This design was run with modified .lib files in place of the original ASAP7 PDK's. Gate delays, capacitances and power were changed (see the excerpt below), so these are not the results of the original ASAP7. The PDK's .lef, .gds and wire RC files are unchanged.

`config.mk`:
```
export PLATFORM = asap7
export DESIGN_NAME = lsu_regfile_client
export DESIGN_NICKNAME = d
export VERILOG_FILES = /design/src/rtl/lsu_regfile_client.sv
export SDC_FILE = /design/constraint.sdc
export NUM_CORES = 1
export LEC_CHECK = 0
export ABC_AREA = 1
export CAP_MARGIN = 20
export CORE_MARGIN = 1
export CORE_UTILIZATION = 57
export CORNER = TC
export DETAILED_ROUTE_END_ITERATION = 8
export DONT_BUFFER_PORTS = 1
export GPL_TIMING_DRIVEN = 0
export PLACE_DENSITY = 0.78
export RECOVER_POWER = 50
export SYNTH_ARGS = -nofsm -noshare
export SYNTH_HDL_FRONTEND = slang
export SYNTH_SLANG_ARGS = --single-unit
export TC_NLDM_LIB_FILES = /design/modified/asap7sc7p5t_AO_RVT_TT_nldm_211120.lib /design/modified/asap7sc7p5t_INVBUF_RVT_TT_nldm_220122.lib /design/modified/asap7sc7p5t_OA_RVT_TT_nldm_211120.lib /design/modified/asap7sc7p5t_SIMPLE_RVT_TT_nldm_211120.lib /design/modified/asap7sc7p5t_SEQ_RVT_TT_nldm_220123.lib
```
`constraint.sdc`:
```
# times in ps, capacitances in fF
create_clock -name clk -period 280 [get_ports clk]
set_clock_uncertainty 20 [all_clocks]
set_input_delay 28 -clock clk [delete_from_list [all_inputs] [get_ports clk]]
set_output_delay 28 -clock clk [all_outputs]
set_load 1 [all_outputs]
```
`src/rtl/lsu_regfile_client.sv`:
```
// lsu_regfile_client: load/store unit for one GPU core.
//
// Reads a base register and a store-data register from the core register
// file, forms addr = base + imm, issues one request on a valid/ready memory
// channel and, for loads, writes the single-cycle response back to rd.
// Exactly one operation is in flight at a time.
//
// Ports:
//   clk, reset (asynchronous, active-low)
//   start/is_store/rs_base/rs_data/rd/imm      : request, accepted only in IDLE
//   rf_raddr1/2, rf_rdata1/2                   : register file read ports
//   rf_wen/rf_waddr/rf_wdata                   : register file write port
//   mem_req_valid/ready/we/addr/wdata          : memory request channel
//   mem_rsp_valid/mem_rsp_data                 : memory response (loads only)
//   busy, done (1-cycle pulse), error (sticky timeout flag)
//
// Optional feature: define LSU_TIMEOUT_EN to abort an operation that spends
// TIMEOUT_CYCLES consecutive cycles in REQ or WAIT; error is tied low otherwise.
module lsu_regfile_client #(
    parameter int DATA_WIDTH     = 8,
    parameter int ADDR_WIDTH     = 8,
    parameter int REG_ADDR_WIDTH = 2,
    parameter int TIMEOUT_CYCLES = 16
) (
    input  logic                      clk,
    input  logic                      reset,
    input  logic                      start,
    input  logic                      is_store,
    input  logic [REG_ADDR_WIDTH-1:0] rs_base,
    input  logic [REG_ADDR_WIDTH-1:0] rs_data,
    input  logic [REG_ADDR_WIDTH-1:0] rd,
    input  logic [ADDR_WIDTH-1:0]     imm,
    output logic [REG_ADDR_WIDTH-1:0] rf_raddr1,
    output logic [REG_ADDR_WIDTH-1:0] rf_raddr2,
    input  logic [DATA_WIDTH-1:0]     rf_rdata1,
    input  logic [DATA_WIDTH-1:0]     rf_rdata2,
    output logic                      rf_wen,
    output logic [REG_ADDR_WIDTH-1:0] rf_waddr,
    output logic [DATA_WIDTH-1:0]     rf_wdata,
    output logic                      mem_req_valid,
    input  logic                      mem_req_ready,
    output logic                      mem_req_we,
    output logic [ADDR_WIDTH-1:0]     mem_req_addr,
    output logic [DATA_WIDTH-1:0]     mem_req_wdata,
    input  logic                      mem_rsp_valid,
    input  logic [DATA_WIDTH-1:0]     mem_rsp_data,
    output logic                      busy,
    output logic                      done,
    output logic                      error
);

    typedef enum logic [2:0] {
        S_IDLE, S_READ, S_REQ, S_WAIT, S_WB, S_DONE
    } state_t;

    state_t                    state_q, state_d;
    logic                      is_store_q, is_store_d;
    logic [REG_ADDR_WIDTH-1:0] rs_base_q, rs_base_d;
    logic [REG_ADDR_WIDTH-1:0] rs_data_q, rs_data_d;
    logic [REG_ADDR_WIDTH-1:0] rd_q, rd_d;
    logic [ADDR_WIDTH-1:0]     imm_q, imm_d;
    logic [ADDR_WIDTH-1:0]     addr_q, addr_d;
    logic [DATA_WIDTH-1:0]     wdata_q, wdata_d;
    logic [DATA_WIDTH-1:0]     rdata_q, rdata_d;
    logic                      busy_q, busy_d;
    logic                      done_q, done_d;
    logic                      req_valid_q, req_valid_d;
    logic                      rf_wen_q, rf_wen_d;

`ifdef LSU_TIMEOUT_EN
    localparam int CNT_W = $clog2(TIMEOUT_CYCLES + 1);
    logic [CNT_W-1:0] cnt_q, cnt_d, cnt_inc;
    logic             timeout_hit;
    logic             error_q, error_d;

    assign cnt_inc     = cnt_q + 1'b1;
    assign timeout_hit = (cnt_inc == CNT_W'(TIMEOUT_CYCLES));
`else
    localparam int unused_timeout_cycles = TIMEOUT_CYCLES;
`endif

    always_comb begin
        state_d    = state_q;
        is_store_d = is_store_q;
        rs_base_d  = rs_base_q;
        rs_data_d  = rs_data_q;
        rd_d       = rd_q;
        imm_d      = imm_q;
        addr_d     = addr_q;
        wdata_d    = wdata_q;
        rdata_d    = rdata_q;
`ifdef LSU_TIMEOUT_EN
        cnt_d      = cnt_q;
        error_d    = error_q;
`endif
        case (state_q)
            S_IDLE: begin
                if (start) begin
                    is_store_d = is_store;
                    rs_base_d  = rs_base;
                    rs_data_d  = rs_data;
                    rd_d       = rd;
                    imm_d      = imm;
                    state_d    = S_READ;
`ifdef LSU_TIMEOUT_EN
                    error_d    = 1'b0;
`endif
                end
            end
            S_READ: begin
                // Base is zero-extended or truncated to the address width;
                // the sum wraps modulo 2^ADDR_WIDTH.
                addr_d  = ADDR_WIDTH'(rf_rdata1) + imm_q;
                wdata_d = rf_rdata2;
                state_d = S_REQ;
`ifdef LSU_TIMEOUT_EN
                cnt_d   = '0;
`endif
            end
            S_REQ: begin
`ifdef LSU_TIMEOUT_EN
                cnt_d = cnt_inc;
`endif
                if (mem_req_ready) begin
                    state_d = is_store_q ? S_DONE : S_WAIT;
`ifdef LSU_TIMEOUT_EN
                    cnt_d   = '0;
                end else if (timeout_hit) begin
                    state_d = S_DONE;
                    error_d = 1'b1;
`endif
                end
            end
            S_WAIT: begin
`ifdef LSU_TIMEOUT_EN
                cnt_d = cnt_inc;
`endif
                if (mem_rsp_valid) begin
                    rdata_d = mem_rsp_data;
                    state_d = S_WB;
`ifdef LSU_TIMEOUT_EN
                end else if (timeout_hit) begin
                    state_d = S_DONE;
                    error_d = 1'b1;
`endif
                end
            end
            S_WB:    state_d = S_DONE;
            S_DONE:  state_d = S_IDLE;
            default: state_d = S_IDLE;
        endcase

        // Outputs are decoded from the next state so they come straight off flops.
        busy_d      = (state_d != S_IDLE);
        done_d      = (state_d == S_DONE);
        req_valid_d = (state_d == S_REQ);
        rf_wen_d    = (state_d == S_WB);
    end

    always_ff @(posedge clk or negedge reset) begin
        if (!reset) begin
            state_q     <= S_IDLE;
            is_store_q  <= 1'b0;
            rs_base_q   <= '0;
            rs_data_q   <= '0;
            rd_q        <= '0;
            imm_q       <= '0;
            addr_q      <= '0;
            wdata_q     <= '0;
            rdata_q     <= '0;
            busy_q      <= 1'b0;
            done_q      <= 1'b0;
            req_valid_q <= 1'b0;
            rf_wen_q    <= 1'b0;
`ifdef LSU_TIMEOUT_EN
            cnt_q       <= '0;
            error_q     <= 1'b0;
`endif
        end else begin
            state_q     <= state_d;
            is_store_q  <= is_store_d;
            rs_base_q   <= rs_base_d;
            rs_data_q   <= rs_data_d;
            rd_q        <= rd_d;
            imm_q       <= imm_d;
            addr_q      <= addr_d;
            wdata_q     <= wdata_d;
            rdata_q     <= rdata_d;
            busy_q      <= busy_d;
            done_q      <= done_d;
            req_valid_q <= req_valid_d;
            rf_wen_q    <= rf_wen_d;
`ifdef LSU_TIMEOUT_EN
            cnt_q       <= cnt_d;
            error_q     <= error_d;
`endif
        end
    end

    assign rf_raddr1     = rs_base_q;
    assign rf_raddr2     = rs_data_q;
    assign rf_wen        = rf_wen_q;
    assign rf_waddr      = rd_q;
    assign rf_wdata      = rdata_q;
    assign mem_req_valid = req_valid_q;
    assign mem_req_we    = is_store_q;
    assign mem_req_addr  = addr_q;
    assign mem_req_wdata = wdata_q;
    assign busy          = busy_q;
    assign done          = done_q;
`ifdef LSU_TIMEOUT_EN
    assign error         = error_q;
`else
    assign error         = 1'b0;
`endif

endmodule
```
`asap7_excerpts/config.mk`:
```
# Some lines of asap7/config.mk
# The design's config.mk overrides what is set with ?=.
export DONT_USE_CELLS          = *x1p*_ASAP7* *xp*_ASAP7*
export DONT_USE_CELLS          += SDF* ICG*
export IO_PLACER_H             ?= M4
export IO_PLACER_V             ?= M5
export PLACE_DENSITY ?= 0.60
export MIN_ROUTING_LAYER       ?= M2
export MIN_CLK_ROUTING_LAYER   ?= M4
export MAX_ROUTING_LAYER       ?= M7
```
`asap7_excerpts/tech.lef`:
```
# Some lines of asap7/lef/asap7_tech_1x_201209.lef
LAYER M1
  TYPE ROUTING ;
  DIRECTION VERTICAL ;
  PITCH 0.036 ;
  WIDTH 0.018 ;
END M1
LAYER M2
  TYPE ROUTING ;
  DIRECTION HORIZONTAL ;
  WIDTH 0.018 ;
  PITCH 0.045 0.036 ;
END M2
LAYER M3
  TYPE ROUTING ;
  DIRECTION VERTICAL ;
  PITCH 0.036 ;
  WIDTH 0.018 ;
END M3
LAYER M4
  TYPE ROUTING ;
  DIRECTION HORIZONTAL ;
  PITCH 0.048 ;
  WIDTH 0.024 ;
END M4
LAYER M5
  TYPE ROUTING ;
  DIRECTION VERTICAL ;
  PITCH 0.048 ;
  WIDTH 0.024 ;
END M5
LAYER M6
  TYPE ROUTING ;
  DIRECTION HORIZONTAL ;
  PITCH 0.064 ;
  WIDTH 0.032 ;
END M6
LAYER M7
  TYPE ROUTING ;
  DIRECTION VERTICAL ;
  PITCH 0.064 ;
  WIDTH 0.032 ;
  TYPE ROUTING ;
  DIRECTION VERTICAL ;
END M7
# Some lines of asap7/lef/asap7sc7p5t_28_R_1x_220121a.lef
SITE asap7sc7p5t
  CLASS CORE ;
  SIZE 0.054 BY 0.270 ;
END asap7sc7p5t
```
`asap7_excerpts/setRC.tcl`:
```
# Some lines of asap7/setRC.tcl
# kohm/um and fF/um, for estimates until the routed wires are extracted.
set_layer_rc -layer M2 -resistance 4.62311E-02 -capacitance 1.84542E-01
set_layer_rc -layer M3 -resistance 3.63251E-02 -capacitance 1.53955E-01
set_layer_rc -layer M4 -resistance 2.03083E-02 -capacitance 1.89434E-01
set_layer_rc -layer M5 -resistance 1.93005E-02 -capacitance 1.71593E-01
set_layer_rc -layer M6 -resistance 1.18619E-02 -capacitance 1.76146E-01
set_layer_rc -layer M7 -resistance 1.25311E-02 -capacitance 1.47030E-01
set_wire_rc -signal -resistance 3.23151E-02 -capacitance 1.73323E-01
set_wire_rc -clock -resistance 5.13971E-02 -capacitance 1.44549E-01
```
`asap7_excerpts/modified/cells.lib`:
```
/* Modified .lib (not the original ASAP7 values) */
/* Excerpt of the modified library that the flow read. It holds, for a selection of cell families,
   the type with the most instances after synthesis (run 1). It also covers part of the worst setup
   path after layout (run 1). Some of that path's arcs have their delay table, with only the index
   points near the path's slews and loads. Where several tables fit an arc's edges, the slowest sets
   its delay; tables that set no delay on this path are left out. Further tables are examples, with
   their first few index points only. Units and nominal conditions, the same in each file, are given
   once. Everything else is left out. */
/* /design/modified/asap7sc7p5t_AO_RVT_TT_nldm_211120.lib (modified) */
library (asap7sc7p5t_AO_RVT_TT_nldm_211120) {
  delay_model : table_lookup;
  capacitive_load_unit (1,ff);
  leakage_power_unit : "1pW";
  time_unit : "1ps";
  voltage_unit : "1V";
  input_threshold_pct_fall : 50;
  input_threshold_pct_rise : 50;
  nom_voltage : 0.7;
  output_threshold_pct_fall : 50;
  output_threshold_pct_rise : 50;
  slew_lower_threshold_pct_fall : 10;
  slew_lower_threshold_pct_rise : 10;
  slew_upper_threshold_pct_fall : 90;
  slew_upper_threshold_pct_rise : 90;
  lu_table_template (delay_template_7x7_x1) {
    variable_1 : input_net_transition;
    variable_2 : total_output_net_capacitance;
  }
  power_lut_template (power_template_7x7_x1) {
    variable_1 : input_transition_time;
    variable_2 : total_output_net_capacitance;
  }
  cell (AO21x1_ASAP7_75t_R) {
    area : 0.08748;
    leakage_power () {
      value : 228.106;
    }
    pin (Y) {
      direction : output;
      function : "(A1 * A2) + (B)";
      internal_power () {
        related_pin : "B";
        when : "(!A1 * !A2)";
        rise_power (power_template_7x7_x1) {
          index_1 ("5, 10");
          index_2 ("0.72, 1.44");
          values ( \
            "0.110168, 0.114587", \
            "0.105634, 0.109803" \
          );
        }
      }
    }
    pin (A1) {
      direction : input;
      capacitance : 0.706152;
      rise_capacitance : 0.706152;
      fall_capacitance : 0.695298;
    }
    pin (A2) {
      direction : input;
      capacitance : 0.723925;
      rise_capacitance : 0.723925;
      fall_capacitance : 0.723405;
    }
    pin (B) {
      direction : input;
      capacitance : 0.724836;
      rise_capacitance : 0.716928;
      fall_capacitance : 0.724836;
    }
  }
  cell (AOI21x1_ASAP7_75t_R) {
    area : 0.11664;
    pin (Y) {
      direction : output;
      function : "(!A1 * !B) + (!A2 * !B)";
      timing () {
        related_pin : "A2";
        timing_sense : negative_unate;
        timing_type : combinational;
        cell_rise (delay_template_7x7_x1) {
          index_1 ("10, 20, 40, 80");
          index_2 ("1.44, 2.88, 5.76");
          values ( \
            "11.591, 16.0774, 25.0233", \
            "13.7358, 18.2538, 27.1958", \
            "17.0849, 22.271, 31.4566", \
            "21.853, 28.3571, 39.1707" \
          );
        }
      }
    }
    pin (A1) {
      direction : input;
      capacitance : 1.4129;
      rise_capacitance : 1.39551;
      fall_capacitance : 1.4129;
    }
    pin (A2) {
      direction : input;
      capacitance : 1.22338;
      rise_capacitance : 1.22338;
      fall_capacitance : 1.22233;
    }
    pin (B) {
      direction : input;
      capacitance : 1.44065;
      rise_capacitance : 1.44065;
      fall_capacitance : 1.43815;
    }
  }
}
/* /design/modified/asap7sc7p5t_INVBUF_RVT_TT_nldm_220122.lib (modified) */
library (asap7sc7p5t_INVBUF_RVT_TT_nldm_211120) {
  lu_table_template (delay_template_7x7_x1) {
    variable_1 : input_net_transition;
    variable_2 : total_output_net_capacitance;
  }
  cell (BUFx2_ASAP7_75t_R) {
    area : 0.0729;
    leakage_power () {
      value : 245.567;
    }
    pin (Y) {
      direction : output;
      function : "A";
      timing () {
        related_pin : "A";
        timing_sense : positive_unate;
        timing_type : combinational;
        cell_rise (delay_template_7x7_x1) {
          index_1 ("5, 10");
          index_2 ("1.44, 2.88, 5.76");
          values ( \
            "14.2255, 17.0106, 22.0294", \
            "15.7187, 18.4453, 23.5561" \
          );
        }
      }
    }
    pin (A) {
      direction : input;
      capacitance : 0.774705;
      rise_capacitance : 0.774705;
      fall_capacitance : 0.774633;
    }
  }
  cell (INVx1_ASAP7_75t_R) {
    area : 0.04374;
    leakage_power () {
      value : 72.6455;
    }
    pin (Y) {
      direction : output;
      function : "!A";
    }
    pin (A) {
      direction : input;
      capacitance : 0.830704;
      rise_capacitance : 0.830704;
      fall_capacitance : 0.830327;
    }
  }
  cell (INVx2_ASAP7_75t_R) {
    area : 0.05832;
    pin (Y) {
      direction : output;
      function : "!A";
      timing () {
        related_pin : "A";
        timing_sense : negative_unate;
        timing_type : combinational;
        cell_rise (delay_template_7x7_x1) {
          index_1 ("20, 40");
          index_2 ("1.44, 2.88");
          values ( \
            "13.2848, 17.783", \
            "17.8427, 24.1002" \
          );
        }
      }
    }
    pin (A) {
      direction : input;
      capacitance : 1.59837;
      rise_capacitance : 1.59837;
      fall_capacitance : 1.59676;
    }
  }
}
/* /design/modified/asap7sc7p5t_OA_RVT_TT_nldm_211120.lib (modified) */
library (asap7sc7p5t_OA_RVT_TT_nldm_211120) {
  lu_table_template (delay_template_7x7_x1) {
    variable_1 : input_net_transition;
    variable_2 : total_output_net_capacitance;
  }
  cell (OAI21x1_ASAP7_75t_R) {
    area : 0.11664;
    leakage_power () {
      value : 256.356;
    }
    pin (Y) {
      direction : output;
      function : "(!A1 * !A2) + (!B)";
      timing () {
        related_pin : "B";
        timing_sense : negative_unate;
        timing_type : combinational;
        when : "(!A1 * A2)";
        cell_fall (delay_template_7x7_x1) {
          index_1 ("20, 40");
          index_2 ("0.72, 1.44, 2.88, 5.76");
          values ( \
            "11.1762, 13.5057, 17.4357, 24.809", \
            "14.3807, 17.4992, 22.5563, 30.9461" \
          );
        }
      }
    }
    pin (A1) {
      direction : input;
      capacitance : 1.57961;
      rise_capacitance : 1.57961;
      fall_capacitance : 1.55781;
    }
    pin (A2) {
      direction : input;
      capacitance : 1.35255;
      rise_capacitance : 1.35255;
      fall_capacitance : 1.35244;
    }
    pin (B) {
      direction : input;
      capacitance : 1.77598;
      rise_capacitance : 1.77294;
      fall_capacitance : 1.77598;
    }
  }
}
/* /design/modified/asap7sc7p5t_SIMPLE_RVT_TT_nldm_211120.lib (modified) */
library (asap7sc7p5t_SIMPLE_RVT_TT_nldm_211120) {
  lu_table_template (delay_template_7x7_x1) {
    variable_1 : input_net_transition;
    variable_2 : total_output_net_capacitance;
  }
  power_lut_template (power_template_7x7_x1) {
    variable_1 : input_transition_time;
    variable_2 : total_output_net_capacitance;
  }
  cell (AND2x2_ASAP7_75t_R) {
    area : 0.08748;
    leakage_power () {
      value : 374.465;
    }
    pin (Y) {
      direction : output;
      function : "(A * B)";
      timing () {
        related_pin : "A";
        timing_sense : positive_unate;
        timing_type : combinational;
        cell_rise (delay_template_7x7_x1) {
          index_1 ("10, 20, 40");
          index_2 ("1.44, 2.88, 5.76");
          values ( \
            "16.0504, 18.828, 23.6871", \
            "17.8454, 20.6182, 25.4649", \
            "20.7966, 23.6158, 28.5353" \
          );
        }
      }
      internal_power () {
        related_pin : "B";
        rise_power (power_template_7x7_x1) {
          index_1 ("5, 10");
          index_2 ("1.44, 2.88, 5.76");
          values ( \
            "0.187354, 0.195836, 0.204521", \
            "0.183735, 0.192124, 0.201008" \
          );
        }
      }
    }
    pin (A) {
      direction : input;
      capacitance : 0.550992;
      rise_capacitance : 0.550992;
      fall_capacitance : 0.535917;
    }
    pin (B) {
      direction : input;
      capacitance : 0.600007;
      rise_capacitance : 0.599668;
      fall_capacitance : 0.600007;
    }
  }
  cell (FAx1_ASAP7_75t_R) {
    area : 0.20412;
    leakage_power () {
      value : 280.089;
    }
    pin (CON) {
      direction : output;
      function : "(!A * !B) + (!A * !CI) + (!B * !CI)";
      timing () {
        related_pin : "CI";
        timing_sense : negative_unate;
        timing_type : combinational;
        when : "(A * !B)";
        cell_fall (delay_template_7x7_x1) {
          index_1 ("10, 20");
          index_2 ("0.72, 1.44, 2.88");
          values ( \
            "13.4139, 17.0576, 24.1945", \
            "16.0525, 19.7192, 26.9366" \
          );
        }
      }
    }
    pin (SN) {
      direction : output;
      function : "(A * B * !CI) + (A * !B * CI) + (!A * B * CI) + (!A * !B * !CI)";
    }
    pin (A) {
      direction : input;
      capacitance : 2.63082;
      rise_capacitance : 2.62554;
      fall_capacitance : 2.63082;
    }
    pin (B) {
      direction : input;
      capacitance : 2.87526;
      rise_capacitance : 2.87404;
      fall_capacitance : 2.87526;
    }
    pin (CI) {
      direction : input;
      capacitance : 2.15202;
      rise_capacitance : 2.14891;
      fall_capacitance : 2.15202;
    }
  }
  cell (NAND2x1_ASAP7_75t_R) {
    area : 0.08748;
    leakage_power () {
      value : 220.79;
    }
    pin (Y) {
      direction : output;
      function : "(!A) + (!B)";
      timing () {
        related_pin : "A";
        timing_sense : negative_unate;
        timing_type : combinational;
        cell_rise (delay_template_7x7_x1) {
          index_1 ("5, 10, 20");
          index_2 ("0.72, 1.44");
          values ( \
            "8.61299, 11.0733", \
            "10.0368, 12.5778", \
            "13.0731, 15.5662" \
          );
        }
      }
    }
    pin (A) {
      direction : input;
      capacitance : 1.47537;
      rise_capacitance : 1.47537;
      fall_capacitance : 1.42142;
    }
    pin (B) {
      direction : input;
      capacitance : 1.47559;
      rise_capacitance : 1.47338;
      fall_capacitance : 1.47559;
    }
  }
  cell (NOR2x1_ASAP7_75t_R) {
    area : 0.08748;
    leakage_power () {
      value : 144.431;
    }
    pin (Y) {
      direction : output;
      function : "(!A * !B)";
      timing () {
        related_pin : "A";
        timing_sense : negative_unate;
        timing_type : combinational;
        cell_rise (delay_template_7x7_x1) {
          index_1 ("5, 10, 20");
          index_2 ("0.72, 1.44, 2.88");
          values ( \
            "9.78094, 12.7377, 18.5626", \
            "11.3655, 14.3456, 20.2008", \
            "13.8814, 17.1975, 23.0841" \
          );
        }
      }
    }
    pin (A) {
      direction : input;
      capacitance : 1.05143;
      rise_capacitance : 1.01193;
      fall_capacitance : 1.05143;
    }
    pin (B) {
      direction : input;
      capacitance : 1.06804;
      rise_capacitance : 1.06804;
      fall_capacitance : 1.06545;
    }
  }
  cell (OR4x1_ASAP7_75t_R) {
    area : 0.10206;
    leakage_power () {
      value : 141.235;
    }
    pin (Y) {
      direction : output;
      function : "(A) + (B) + (C) + (D)";
      timing () {
        related_pin : "A";
        timing_sense : positive_unate;
        timing_type : combinational;
        cell_rise (delay_template_7x7_x1) {
          index_1 ("5, 10, 20");
          index_2 ("0.72, 1.44");
          values ( \
            "16.8706, 20.7028", \
            "18.9892, 22.8032", \
            "22.6329, 26.4491" \
          );
        }
      }
    }
    pin (A) {
      direction : input;
      capacitance : 0.61406;
      rise_capacitance : 0.61406;
      fall_capacitance : 0.610273;
    }
    pin (B) {
      direction : input;
      capacitance : 0.568411;
      rise_capacitance : 0.557306;
      fall_capacitance : 0.568411;
    }
    pin (C) {
      direction : input;
      capacitance : 0.56421;
      rise_capacitance : 0.55314;
      fall_capacitance : 0.56421;
    }
    pin (D) {
      direction : input;
      capacitance : 0.584249;
      rise_capacitance : 0.571436;
      fall_capacitance : 0.584249;
    }
  }
  cell (TIEHIx1_ASAP7_75t_R) {
    area : 0.04374;
    leakage_power () {
      value : 1.3854;
    }
    pin (H) {
      direction : output;
      function : "1";
    }
  }
  cell (XNOR2x2_ASAP7_75t_R) {
    area : 0.16038;
    leakage_power () {
      value : 376.094;
    }
    pin (Y) {
      direction : output;
      function : "(A * B) + (!A * !B)";
    }
    pin (A) {
      direction : input;
      capacitance : 1.15746;
      rise_capacitance : 1.15239;
      fall_capacitance : 1.15746;
    }
    pin (B) {
      direction : input;
      capacitance : 1.11901;
      rise_capacitance : 1.11901;
      fall_capacitance : 0.994566;
    }
  }
  cell (XOR2x2_ASAP7_75t_R) {
    area : 0.16038;
    pin (Y) {
      direction : output;
      function : "(A * !B) + (!A * B)";
      timing () {
        related_pin : "A";
        timing_sense : negative_unate;
        timing_type : combinational;
        when : "B";
        cell_rise (delay_template_7x7_x1) {
          index_1 ("10, 20");
          index_2 ("1.44, 2.88");
          values ( \
            "39.8818, 44.3715", \
            "43.7238, 48.1657" \
          );
        }
      }
    }
    pin (A) {
      direction : input;
      capacitance : 1.0958;
      rise_capacitance : 0.998585;
      fall_capacitance : 1.0958;
    }
    pin (B) {
      direction : input;
      capacitance : 1.15672;
      rise_capacitance : 1.15672;
      fall_capacitance : 1.14756;
    }
  }
}
/* /design/modified/asap7sc7p5t_SEQ_RVT_TT_nldm_220123.lib (modified) */
library (asap7sc7p5t_SEQ_RVT_TT_nldm_220123) {
  lu_table_template (delay_template_7x7) {
    variable_1 : input_net_transition;
    variable_2 : total_output_net_capacitance;
  }
  power_lut_template (passive_power_template_7x1) {
    variable_1 : input_transition_time;
  }
  cell (DFFASRHQNx1_ASAP7_75t_R) {
    area : 0.37908;
    leakage_power () {
      value : 767.556;
    }
    pin (QN) {
      direction : output;
      function : "IQN";
      timing () {
        related_pin : "CLK";
        timing_sense : non_unate;
        timing_type : rising_edge;
        cell_fall (delay_template_7x7) {
          index_1 ("20, 40, 80");
          index_2 ("1.44, 2.88");
          values ( \
            "56.263, 64.3525", \
            "61.3049, 69.3968", \
            "68.6191, 76.7133" \
          );
        }
      }
    }
    pin (CLK) {
      direction : input;
      capacitance : 0.55085;
      rise_capacitance : 0.55085;
      fall_capacitance : 0.548704;
      internal_power () {
        when : "(!D * !RESETN * !SETN * !QN)";
        rise_power (passive_power_template_7x1) {
          index_1 ("5, 10");
          values ( \
            "0.218951, 0.216569" \
          );
        }
      }
    }
    pin (D) {
      direction : input;
      capacitance : 0.668398;
      rise_capacitance : 0.668398;
      fall_capacitance : 0.664918;
    }
    pin (RESETN) {
      direction : input;
      capacitance : 0.88035;
      rise_capacitance : 0.88035;
      fall_capacitance : 0.877416;
    }
    pin (SETN) {
      direction : input;
      capacitance : 1.28455;
      rise_capacitance : 1.28192;
      fall_capacitance : 1.28455;
    }
    ff (IQN,IQNN) {
      clear : "!SETN";
      clocked_on : "CLK";
      next_state : "!D";
      preset : "!RESETN";
    }
  }
}
```
The following results are with the modified .lib, not the original.
Use of the excerpt's cells after synthesis (run 1)
{ "synth_cells_by_type": {"columns": ["cell_type", "n", "area_um2"], "rows": [
  ["INVx1", 52, 2.274],
  ["DFFASRHQNx1", 46, 17.438],
  ["AO21x1", 40, 3.499],
  ["AND2x2", 30, 2.624],
  ["NOR2x1", 20, 1.750],
  ["NAND2x1", 8, 0.700],
  ["AOI21x1", 7, 0.816],
  ["BUFx2", 6, 0.437],
  ["OAI21x1", 5, 0.583],
  ["XNOR2x2", 3, 0.481],
  ["XOR2x2", 3, 0.481],
  ["INVx2", 3, 0.175],
  ["FAx1", 1, 0.204],
  ["OR4x1", 1, 0.102],
  ["TIEHIx1", 1, 0.044],
  ["types not in the excerpt (19)", 43, 4.695],
  ["all cells", 269, 36.304]
]} }

Worst setup path after layout (run 1), arc by arc
Loads are pin plus wire capacitance. Wire resistance can move a delay away from a plain table lookup.
{ "layout_launch": {"path_type": "register -> register", "launch_clk_at_ps": 52.2} }
{ "layout_path_arcs": {"columns": ["cell_type", "pins", "edge_in_out", "input_wire_delay_ps", "in_slew_ps", "output_load_fF", "cell_delay_ps", "t_out_ps"], "rows": [
  ["DFFASRHQNx1", "CLK to QN", "rise to fall", 0.0, 43.5, 2.88, 69.9, 122.1],
  ["INVx2", "A to Y", "fall to rise", 0.2, 34.2, 1.63, 17.2, 139.5],
  ["AND2x2", "A to Y", "rise to rise", 0.1, 19.3, 2.22, 19.1, 158.8],
  ["FAx1", "CI to CON", "rise to fall", 0.2, 11.8, 0.88, 14.7, 173.6],
  ["INVx1", "A to Y", "fall to rise", 0.1, 24.5, 2.46, 25.0, 198.7],
  ["OAI21x1", "B to Y", "rise to fall", 0.2, 32.8, 2.30, 18.8, 217.6],
  ["AOI21x1", "A2 to Y", "fall to rise", 0.2, 22.0, 2.50, 17.4, 235.2],
  ["AOI21x1", "A2 to Y", "rise to fall", 0.2, 24.4, 1.29, 10.8, 246.3],
  ["XOR2x2", "A to Y", "fall to rise", 0.1, 13.0, 0.74, 38.9, 285.3],
  ["AO21x1", "A1 to Y", "rise to rise", 0.1, 11.5, 0.73, 14.6, 299.9]
]} }
{ "layout_path_end": {"t_arrival_ps": 300.0, "required_time_ps": 295.6, "slack_ps": -4.4} }

The following results are with the modified .lib, not the original.
==> metrics, run 1 <==
Fmax achieved 3.517 GHz; final WL 776 µm; port bufs 0; Skew-Pair Late Insertion Delay 52 ps; Async S/R FF share, synth 100.0%; pre-CTS setup slack -6.232 ps; largest net degree at the start of global routing 47; most frequent CP cell AOI21x1; final hold slack 1.610 ps; total core area 62.15 µm²; std cell rows 29; first-pass GRT wire length 1275 µm; crit-path max cell delay 70 ps; share of cells above drive strength 1 42.79%; main flop type after synthesis DFFASRHQNx1; DP HPWL 489.4 µm; Initial Utilization 58.41%; crit path DAT 300 ps; peak supply drop 5.577 mV; CTS max path bufs 2; Area after DPL 39.96 µm²; Net count, final 481; CTS Sinks 46; critical path class reg2reg; final setup vio count 1; Die Wd 9.980 µm; max-cap check violation count 0; failing checks setup timing; Leak 72.80 nW; GR Overflow Total 0; fin. max-slew vios 0; gpl congestion 0.5245; worst-margin pin slew 193.5 ps; final instance area 49.00 µm²; RSZ-0062 raised after global routing true; H-Tree Depth 2; area grow syn2layout 34.98%; Power Dens Cells 22280 nW/µm²; cells along the critical path INVx2 -> AND2x2 -> FAx1 -> INVx1 -> OAI21x1 -> AOI21x1 -> AOI21x1 -> XOR2x2 -> AO21x1; Crit Path Max Fanout 2; fin crit share 101.6%; Die ar. 99.60 µm²; Non-Filler Instances 495; Final WS setup -4.366 ps; mapped cell area 36.30 µm²; synthesized netlist cell count 269; Min-Delay Path Class in2reg; IO Pins 80; drt pass-1 iters 4; Vias 2821; Tmin final 284.4 ps; Clock Tree Root BUFx2; ANT cells 0; synthesized area per cell 0.1350 µm²; Seq cells post-synth 46; ANT nets after route 0; Worst slew margin 39.52%; # DRC 0; sequential area share after synthesis 48.03%; Die H 9.980 µm; vias in the first global route 2785; Clock Pin Slew Worst Setup and Hold Paths 43 ps; Yosys warning total 1; Final Hold Fails 0; Critical Path Source Type register; CP max-delay cell DFFASRHQNx1; Starting DRT DRC Count 34; GRT Total Usage 9.942%; Synth top area share 48.03%; DR WL/cell 1.568 µm; main area contributors after synthesis DFFASRHQNx1 (48%), AO21x1 (9.6%), AND2x2 (7.2%); Worst EP required 296 ps; Synth area leader DFFASRHQNx1; CTS tree built; Setup crit end kind register; most frequent cells after synthesis INVx1 (52), DFFASRHQNx1 (46), AO21x1 (40); total power 1.092 mW; Cells after DPL 372; synth unique cells 34; CTS Buf Count 5; Post-Route Setup TNS -4.366 ps; status finished, violations left; Util after Layout 78.84%; most common cell in the netlist INVx1; vias per cell 5.699
critical path, delay by kind of cell (launching register included):
kind | cells | cell delay [ps]
DFF | 1 | 70
and+or+nand+nor | 1 | 19
adders and majority gates | 1 | 15
AOI/OAI and AO/OA | 4 | 62
buffers and inverters | 2 | 42
xor gates and xnor gates | 1 | 39
final cells by class:
cell class              instances  area (µm²)
tie cells                      47       2.056
well taps                      58       1.691
flip-flops and latches         46       17.44
multi-input cells             153       15.06
fillers                       291       13.15
plain buffers                   9      0.8748
inverters                      59       2.858
repair buffers                115       8.427
clock inverters                 3      0.2333
clock buffers                   5      0.3645
placed cells by master, fill, tap and decap left out, drive strengths merged:
master	instances
AO22	1
FA	1
XOR2	3
BUF	129
AOI211	1
INV	62
AND3	22
TIELO	1
DFFASRHQN	46
OR3	1
TIEHI	46
AOI21	7
OAI21	5
NAND2	9
AND4	1
XNOR2	3
AOI22	2
AND2	30
NOR2	23
MAJ	1
AO21	41
AO211	1
OR4	1
state kept, by name, summed over array words and instances, names as in the netlist:
| signal | cells |
|---|---|
| imm_q | 8 |
| mem_req_we | 1 |
| mem_req_addr | 8 |
| rf_raddr1 | 2 |
| mem_req_valid | 1 |
| rf_wdata | 8 |
| busy | 1 |
| rf_waddr | 2 |
| rf_wen | 1 |
| done | 1 |
| rf_raddr2 | 2 |
| state_q | 3 |
| mem_req_wdata | 8 |
logic make-up (layout without fill, tap and decap cells):
| group | count (synthesis) | after routing | share of synthesized area [%] |
|---|---|---|---|
| and+or+nand+nor | 87 | 87 | 21.85 |
| other | 2 | 47 | 0.2410 |
| buffers and inverters | 68 | 191 | 10.24 |
| AOI/OAI and AO/OA | 58 | 58 | 16.06 |
| xor gates and xnor gates | 6 | 6 | 2.651 |
| DFF | 46 | 46 | 48.03 |
| adders and majority gates | 2 | 2 | 0.9237 |
path summary, 6_finish.rpt:
kind,startpoint,end,slack (ps),cells after the start
setup / recovery,imm_q[0],mem_req_addr[6],-4,9
hold / removal,imm[0],imm_q[0],2,5
setup reg to reg,imm_q[0],mem_req_addr[6],-4,9
hold reg to reg,mem_req_addr[6],mem_req_addr[6],48,2
max in group asynchronous,reset,imm_q[3],195,2
min in group asynchronous,reset,rf_wdata[3],4,2
report_power, final:
group	leakage [nW]	switching, mW	internal [mW]
Clock	0.977	0.0775	0.0216
Combinational	51.3	0.363	0.315
Sequential	20.5	0.0582	0.257
routing by layer:
layer  global-route usage, %  wire length, µm
M7                         0                0
M6                         0                0
M5                     3.213               44
M2                     19.20              238
M3                     21.83              400
M4                     4.067               92
timing repair:
action / in CTS / in global routing
setup buffers: 2 / 1
hold buffers: 101 / 11
setup endpoints to repair: 2 / 1
endpoints found under the hold margin: 89 / 8
resized for setup: 1 / 0
pin swaps: 2 / 1
No activity file was read; power rests on OpenSTA's default activity.
==> run 2, diff against run 1 <==
CORE_UTILIZATION = 63   (was 57)
PLACE_DENSITY = 0.81   (was 0.78)
clock period = 270 ps   (was 280 ps; I/O delays follow)
The following results are with the modified .lib, not the original.
==> run 2 against run 1 <==
Against the previous run:
- power increased by 7.7%
- critical endpoint unchanged
- utilization increased by 11 points
- the flow still finishes with violations (setup timing)
- global-route usage increased by 1.7 points
- fmax decreased by 0.13%
- sequential share of layout area decreased by 0.42 points
- via count increased by 7.0%
- register-to-register slack got worse by 10 ps
==> metrics, run 2 (same netlist as run 1, synthesis figures left out) <==
fin. max-slew vios 0; GR Overflow Total 0; Util after Layout 89.97%; most common cell after layout, fill and taps aside BUFx2; std cell rows 27; largest net degree at the start of global routing 47; failing checks setup timing; Hold Path End mem_req_addr[7]; CTS max path bufs 2; most frequent cells in the layout BUFx2 (127), INVx1 (50), DFFASRHQNx1 (46), TIEHIx1 (46), AO21x1 (40); Skew-Pair Late Insertion Delay 53 ps; RSZ-0062 raised after global routing true; # DRC 0; Clock Pin Slew Worst Setup and Hold Paths 44 ps; port bufs 0; Die H 9.591 µm; final hold slack 0.08699 ps; Die ar. 91.99 µm²; max-cap check violation count 0; M3 usage 26.22%; ANT nets after route 0; Critical Path Source Type register; CTS tree built; peak supply drop 5.852 mV; first-pass GRT wire length 1332 µm; Die Wd 9.591 µm; hold path depth 5; M4 Use GR 4.562%; Min-Delay Path Class in2reg; Crit Path Max Fanout 2; Fmax achieved 3.512 GHz; critical path class reg2reg; hold path start rf_rdata1[1]; final setup vio count 3; ANT cells 0; Vias 3019; Power Dens Cells 23710 nW/µm²; fin crit share 105.5%; final WL 943 µm; GR M2 Demand/Resource 21.95%; Leak 74.36 nW; vias in the first global route 2886; CTS Buf Count 5; FF-to-FF End mem_req_addr[6]; setup slack, reg-to-reg -15 ps; share of cells above drive strength 1 44.04%; vias per cell 6.050; worst-margin pin slew 205.0 ps; Tmin final 284.7 ps; Starting DRT DRC Count 36; Crit. Startpoint imm_q[0]; DR WL/cell 1.890 µm; status finished, violations left; Worst slew margin 35.95%; Net count, final 489; DP HPWL 492 µm; crit path DAT 303 ps; Initial Utilization 65.87%; total core area 55.11 µm²; Final Hold Fails 0; Final WS setup -14.74 ps; Top Usage Layer GRT M3; CTS Sinks 46; gpl congestion 0.5420; area grow syn2layout 36.59%; IO Pins 80; drt pass-1 iters 3; R2R depth 9; GRT Total Usage 11.63%; worst r2r src imm_q[0]; Clock Tree Root BUFx2; Worst EP required 289 ps; H-Tree Depth 2; Setup crit end kind register; total power 1.175 mW
-- run 2: cell types whose count changed in the layout (fill, tap and decap cells not counted) --
cell   before  now
BUFx2     123  127
BUFx3       4    7
INVx5       0    2
BUFx5       0    1
INVx1      51   50
INVx3       1    2
INVx4       2    1
INVx6       1    0
-- run 2: how the worst max path moves through the flow --
stage	cells after the start	to	slack [ps]
after floorplan	9	mem_req_addr[6]	-0.5
after global placement	8	mem_req_addr[6]	-9
after detailed placement	9	mem_req_addr[6]	-11
after CTS	9	mem_req_addr[6]	-9
after global routing	9	mem_req_addr[6]	-23
final	9	mem_req_addr[6]	-15
-- run 2: layout make-up --
type	count	area (µm²)
Fill cell	156	5.526
Tap cell	54	1.575
Sequential cell	46	17.44
Inverter	59	2.887
Buffer	9	0.9185
Timing Repair Buffer	123	9.054
Clock buffer	5	0.3645
Tie cell	47	2.056
Multi-Input combinational cell	153	15.06
Clock inverter	3	0.2333
-- run 2: per-layer routing --
metal | share of wire, % | wire, µm
M4 | 15 | 143
M7 | 0 | 0
M6 | 0 | 0
M2 | 27 | 254
M3 | 53 | 503
M5 | 4.5 | 42
-- run 2: metrics by stage --
| stage | setup slack (ps) | cells | area [µm²] | setup TNS [ps] |
|---|---|---|---|---|
| floorplan | -0.5470 | 314 | 38.29 | -0.5470 |
| global placement | -8.657 | 368 | 39.86 | -8.657 |
| detailed placement | -10.86 | 368 | 39.86 | -10.86 |
| CTS | -9.401 | 482 | 48.25 | -9.401 |
| global route | -22.73 | 499 | 49.59 | -34.36 |
| finish | -14.74 | 499 | 49.59 | -15.44 |
-- run 2: where the power goes --
| group | internal [mW] | switching [mW] | total (mW) |
|---|---|---|---|
| clock network | 0.0228 | 0.0827 | 0.105 |
| registers | 0.267 | 0.0637 | 0.330 |
| logic | 0.338 | 0.402 | 0.740 |
| total | 0.627 | 0.548 | 1.18 |
-- run 2: timing repair --
| item | in CTS | in global routing |
|---|---|---|
| gates resized for setup | 0 | 4 |
| hold buffers | 102 | 15 |
| hold endpoints to repair | 89 | 12 |
| setup buffers | 4 | 2 |
| pin swaps | 1 | 0 |
| setup endpoints to repair | 2 | 11 |
-- run 2: worst max-delay path, stage by stage (launching register included) --
cell         delay, ps
DFFASRHQNx1         70
INVx2               19
AND2x2              19
FAx1                15
INVx1               26
OAI21x1             19
AOI21x1             17
AOI21x1             11
XOR2x2              39
AO21x1              15
==> run 3, diff against run 2 <==
CORE_ASPECT_RATIO = 1.2   (was not set)
The following results are with the modified .lib, not the original.
==> run 3 against run 2 <==
Against the previous run:
- the flow still finishes with violations (setup timing)
- final cell count grew 1.0%
- routed wire length decreased by 6.7%
- utilization shrank 0.47 points
- fmax grew 0.58%
- count of clock-buffer cells in the layout did not move
- critical path depth unchanged
==> metrics, run 3 (same netlist as run 1, synthesis figures left out) <==
final hold slack 1.589 ps; Setup crit end kind register; failing checks setup timing; Min-Delay Path Class in2reg; FF+latch area 17.44 µm²; IO Pins 80; Net count, final 488; Leak 74.63 nW; Skew-Pair Late Insertion Delay 52 ps; vias per cell 5.859; multi-input combinational cell area 15.06 µm²; DP HPWL 489.8 µm; Starting DRT DRC Count 61; ANT nets after route 0; DR WL/cell 1.746 µm; worst-margin pin slew 188.4 ps; Power Dens Cells 23540 nW/µm²; Worst EP required 287 ps; gpl congestion 0.5297; max-cap check violation count 0; DRT M2 WL 230 µm; CTS tree built; fin crit share 104.9%; vias in the first global route 2818; Initial Utilization 65.35%; ANT cells 0; Tmin final 283.1 ps; Final WS setup -13.10 ps; CTS Sinks 46; fin. max-slew vios 0; peak supply drop 5.805 mV; final setup vio count 2; GR Overflow Total 0; port bufs 0; Fmax achieved 3.532 GHz; M3 wire length 486 µm; area grow syn2layout 36.95%; total core area 55.55 µm²; fillers 192; Worst slew margin 41.13%; largest net degree at the start of global routing 47; drt pass-1 iters 3; most common cell after layout, fill and taps aside BUFx2; Die Wd 8.929 µm; Vias 2953; Die H 10.32 µm; final WL 880 µm; Clock Tree Root BUFx2; M4 wire len 114 µm; # DRC 0; share of cells above drive strength 1 44.14%; GRT Total Usage 10.83%; Critical Path Source Type register; RSZ-0062 raised after global routing true; H-Tree Depth 2; CTS Buf Count 5; first-pass GRT wire length 1263 µm; Clock Pin Slew Worst Setup and Hold Paths 42 ps; crit path DAT 300 ps; std cell rows 30; most frequent cells in the layout BUFx2 (125), INVx1 (49), DFFASRHQNx1 (46), TIEHIx1 (46), AO21x1 (40); Util after Layout 89.50%; Final Hold Fails 0; CTS max path bufs 2; critical path class reg2reg; status finished, violations left; Die ar. 92.10 µm²; Crit Path Max Fanout 2
-- run 3: cell count changes in the layout (fill, tap and decap cells not counted) --
cell / delta
BUFx2: -2
INVx2: +2
BUFx3: +1
INVx1: -1
INVx3: -1
INVx5: -1
INVx6: +1
-- run 3: path summary, 6_finish.rpt --
kind / end / cells past startpoint / from / slack [ps]
worst max-delay path: mem_req_addr[6] / 9 / imm_q[0] / -13
worst min-delay path: mem_req_addr[5] / 5 / rf_rdata1[3] / 2
worst max register to register: mem_req_addr[6] / 9 / imm_q[0] / -13
worst min register to register: mem_req_addr[4] / 2 / mem_req_addr[4] / 48
max in group asynchronous: mem_req_addr[1] / 2 / reset / 187
min in group asynchronous: imm_q[5] / 2 / reset / 2
-- run 3: timing repair --
action | 4_1_cts | 5_1_grt
setup buffers | 3 | 5
endpoints found under the hold margin | 89 | 7
pin swaps | 2 | 3
hold buffers | 101 | 13
setup endpoints to repair | 2 | 10
resized for setup | 0 | 4
-- run 3: through the flow --
step	setup slack, ps	setup TNS (ps)	instance area (µm²)	std cells	power (mW)
5_1_grt	-18.12	-31.04	49.72	504	1.203
4_1_cts	-10.05	-10.05	48.26	486	1.116
3_5_place_dp	-11.48	-11.48	40.04	374	0.8808
2_1_floorplan	-0.5470	-0.5470	38.29	314	0.8331
6_report	-13.10	-22.57	49.72	504	1.170
3_3_place_gp	-9.568	-9.568	40.04	374	0.8729
-- run 3: final cells by class --
type,instances,area share (%)
buffer,9,1.818
clock buffer,5,0.7331
clock inverter,3,0.4692
inverter,59,5.836
multi-input combinational,153,30.29
sequential,46,35.07
tap,60,3.519
tie,47,4.135
timing repair buffer,122,18.12
-- run 3: worst max-delay path, stage by stage (launching register included) --
cell         delay (ps)
DFFASRHQNx1          70
INVx2                18
AND2x2               20
FAx1                 15
INVx1                25
OAI21x1              19
AOI21x1              16
AOI21x1              10
XOR2x2               39
AO21x1               15
-- run 3: layer usage --
metal  track usage (%)  vias to the layer above  share of wire, %
M5               4.161                        0               5.5
M4               3.878                       55                13
M7                   0                        -                 0
M6                   0                        0                 0
M3               25.09                      258                55
M2               19.15                     1514                26
M1                   -                     1126                 -
-- run 3: power breakdown --
| part | leakage, nW | switching [mW] | internal (mW) | total [mW] |
|---|---|---|---|---|
| clock | 0.977 | 0.0803 | 0.0224 | 0.103 |
| sequential | 20.5 | 0.0629 | 0.267 | 0.330 |
| combinational | 53.1 | 0.397 | 0.341 | 0.738 |
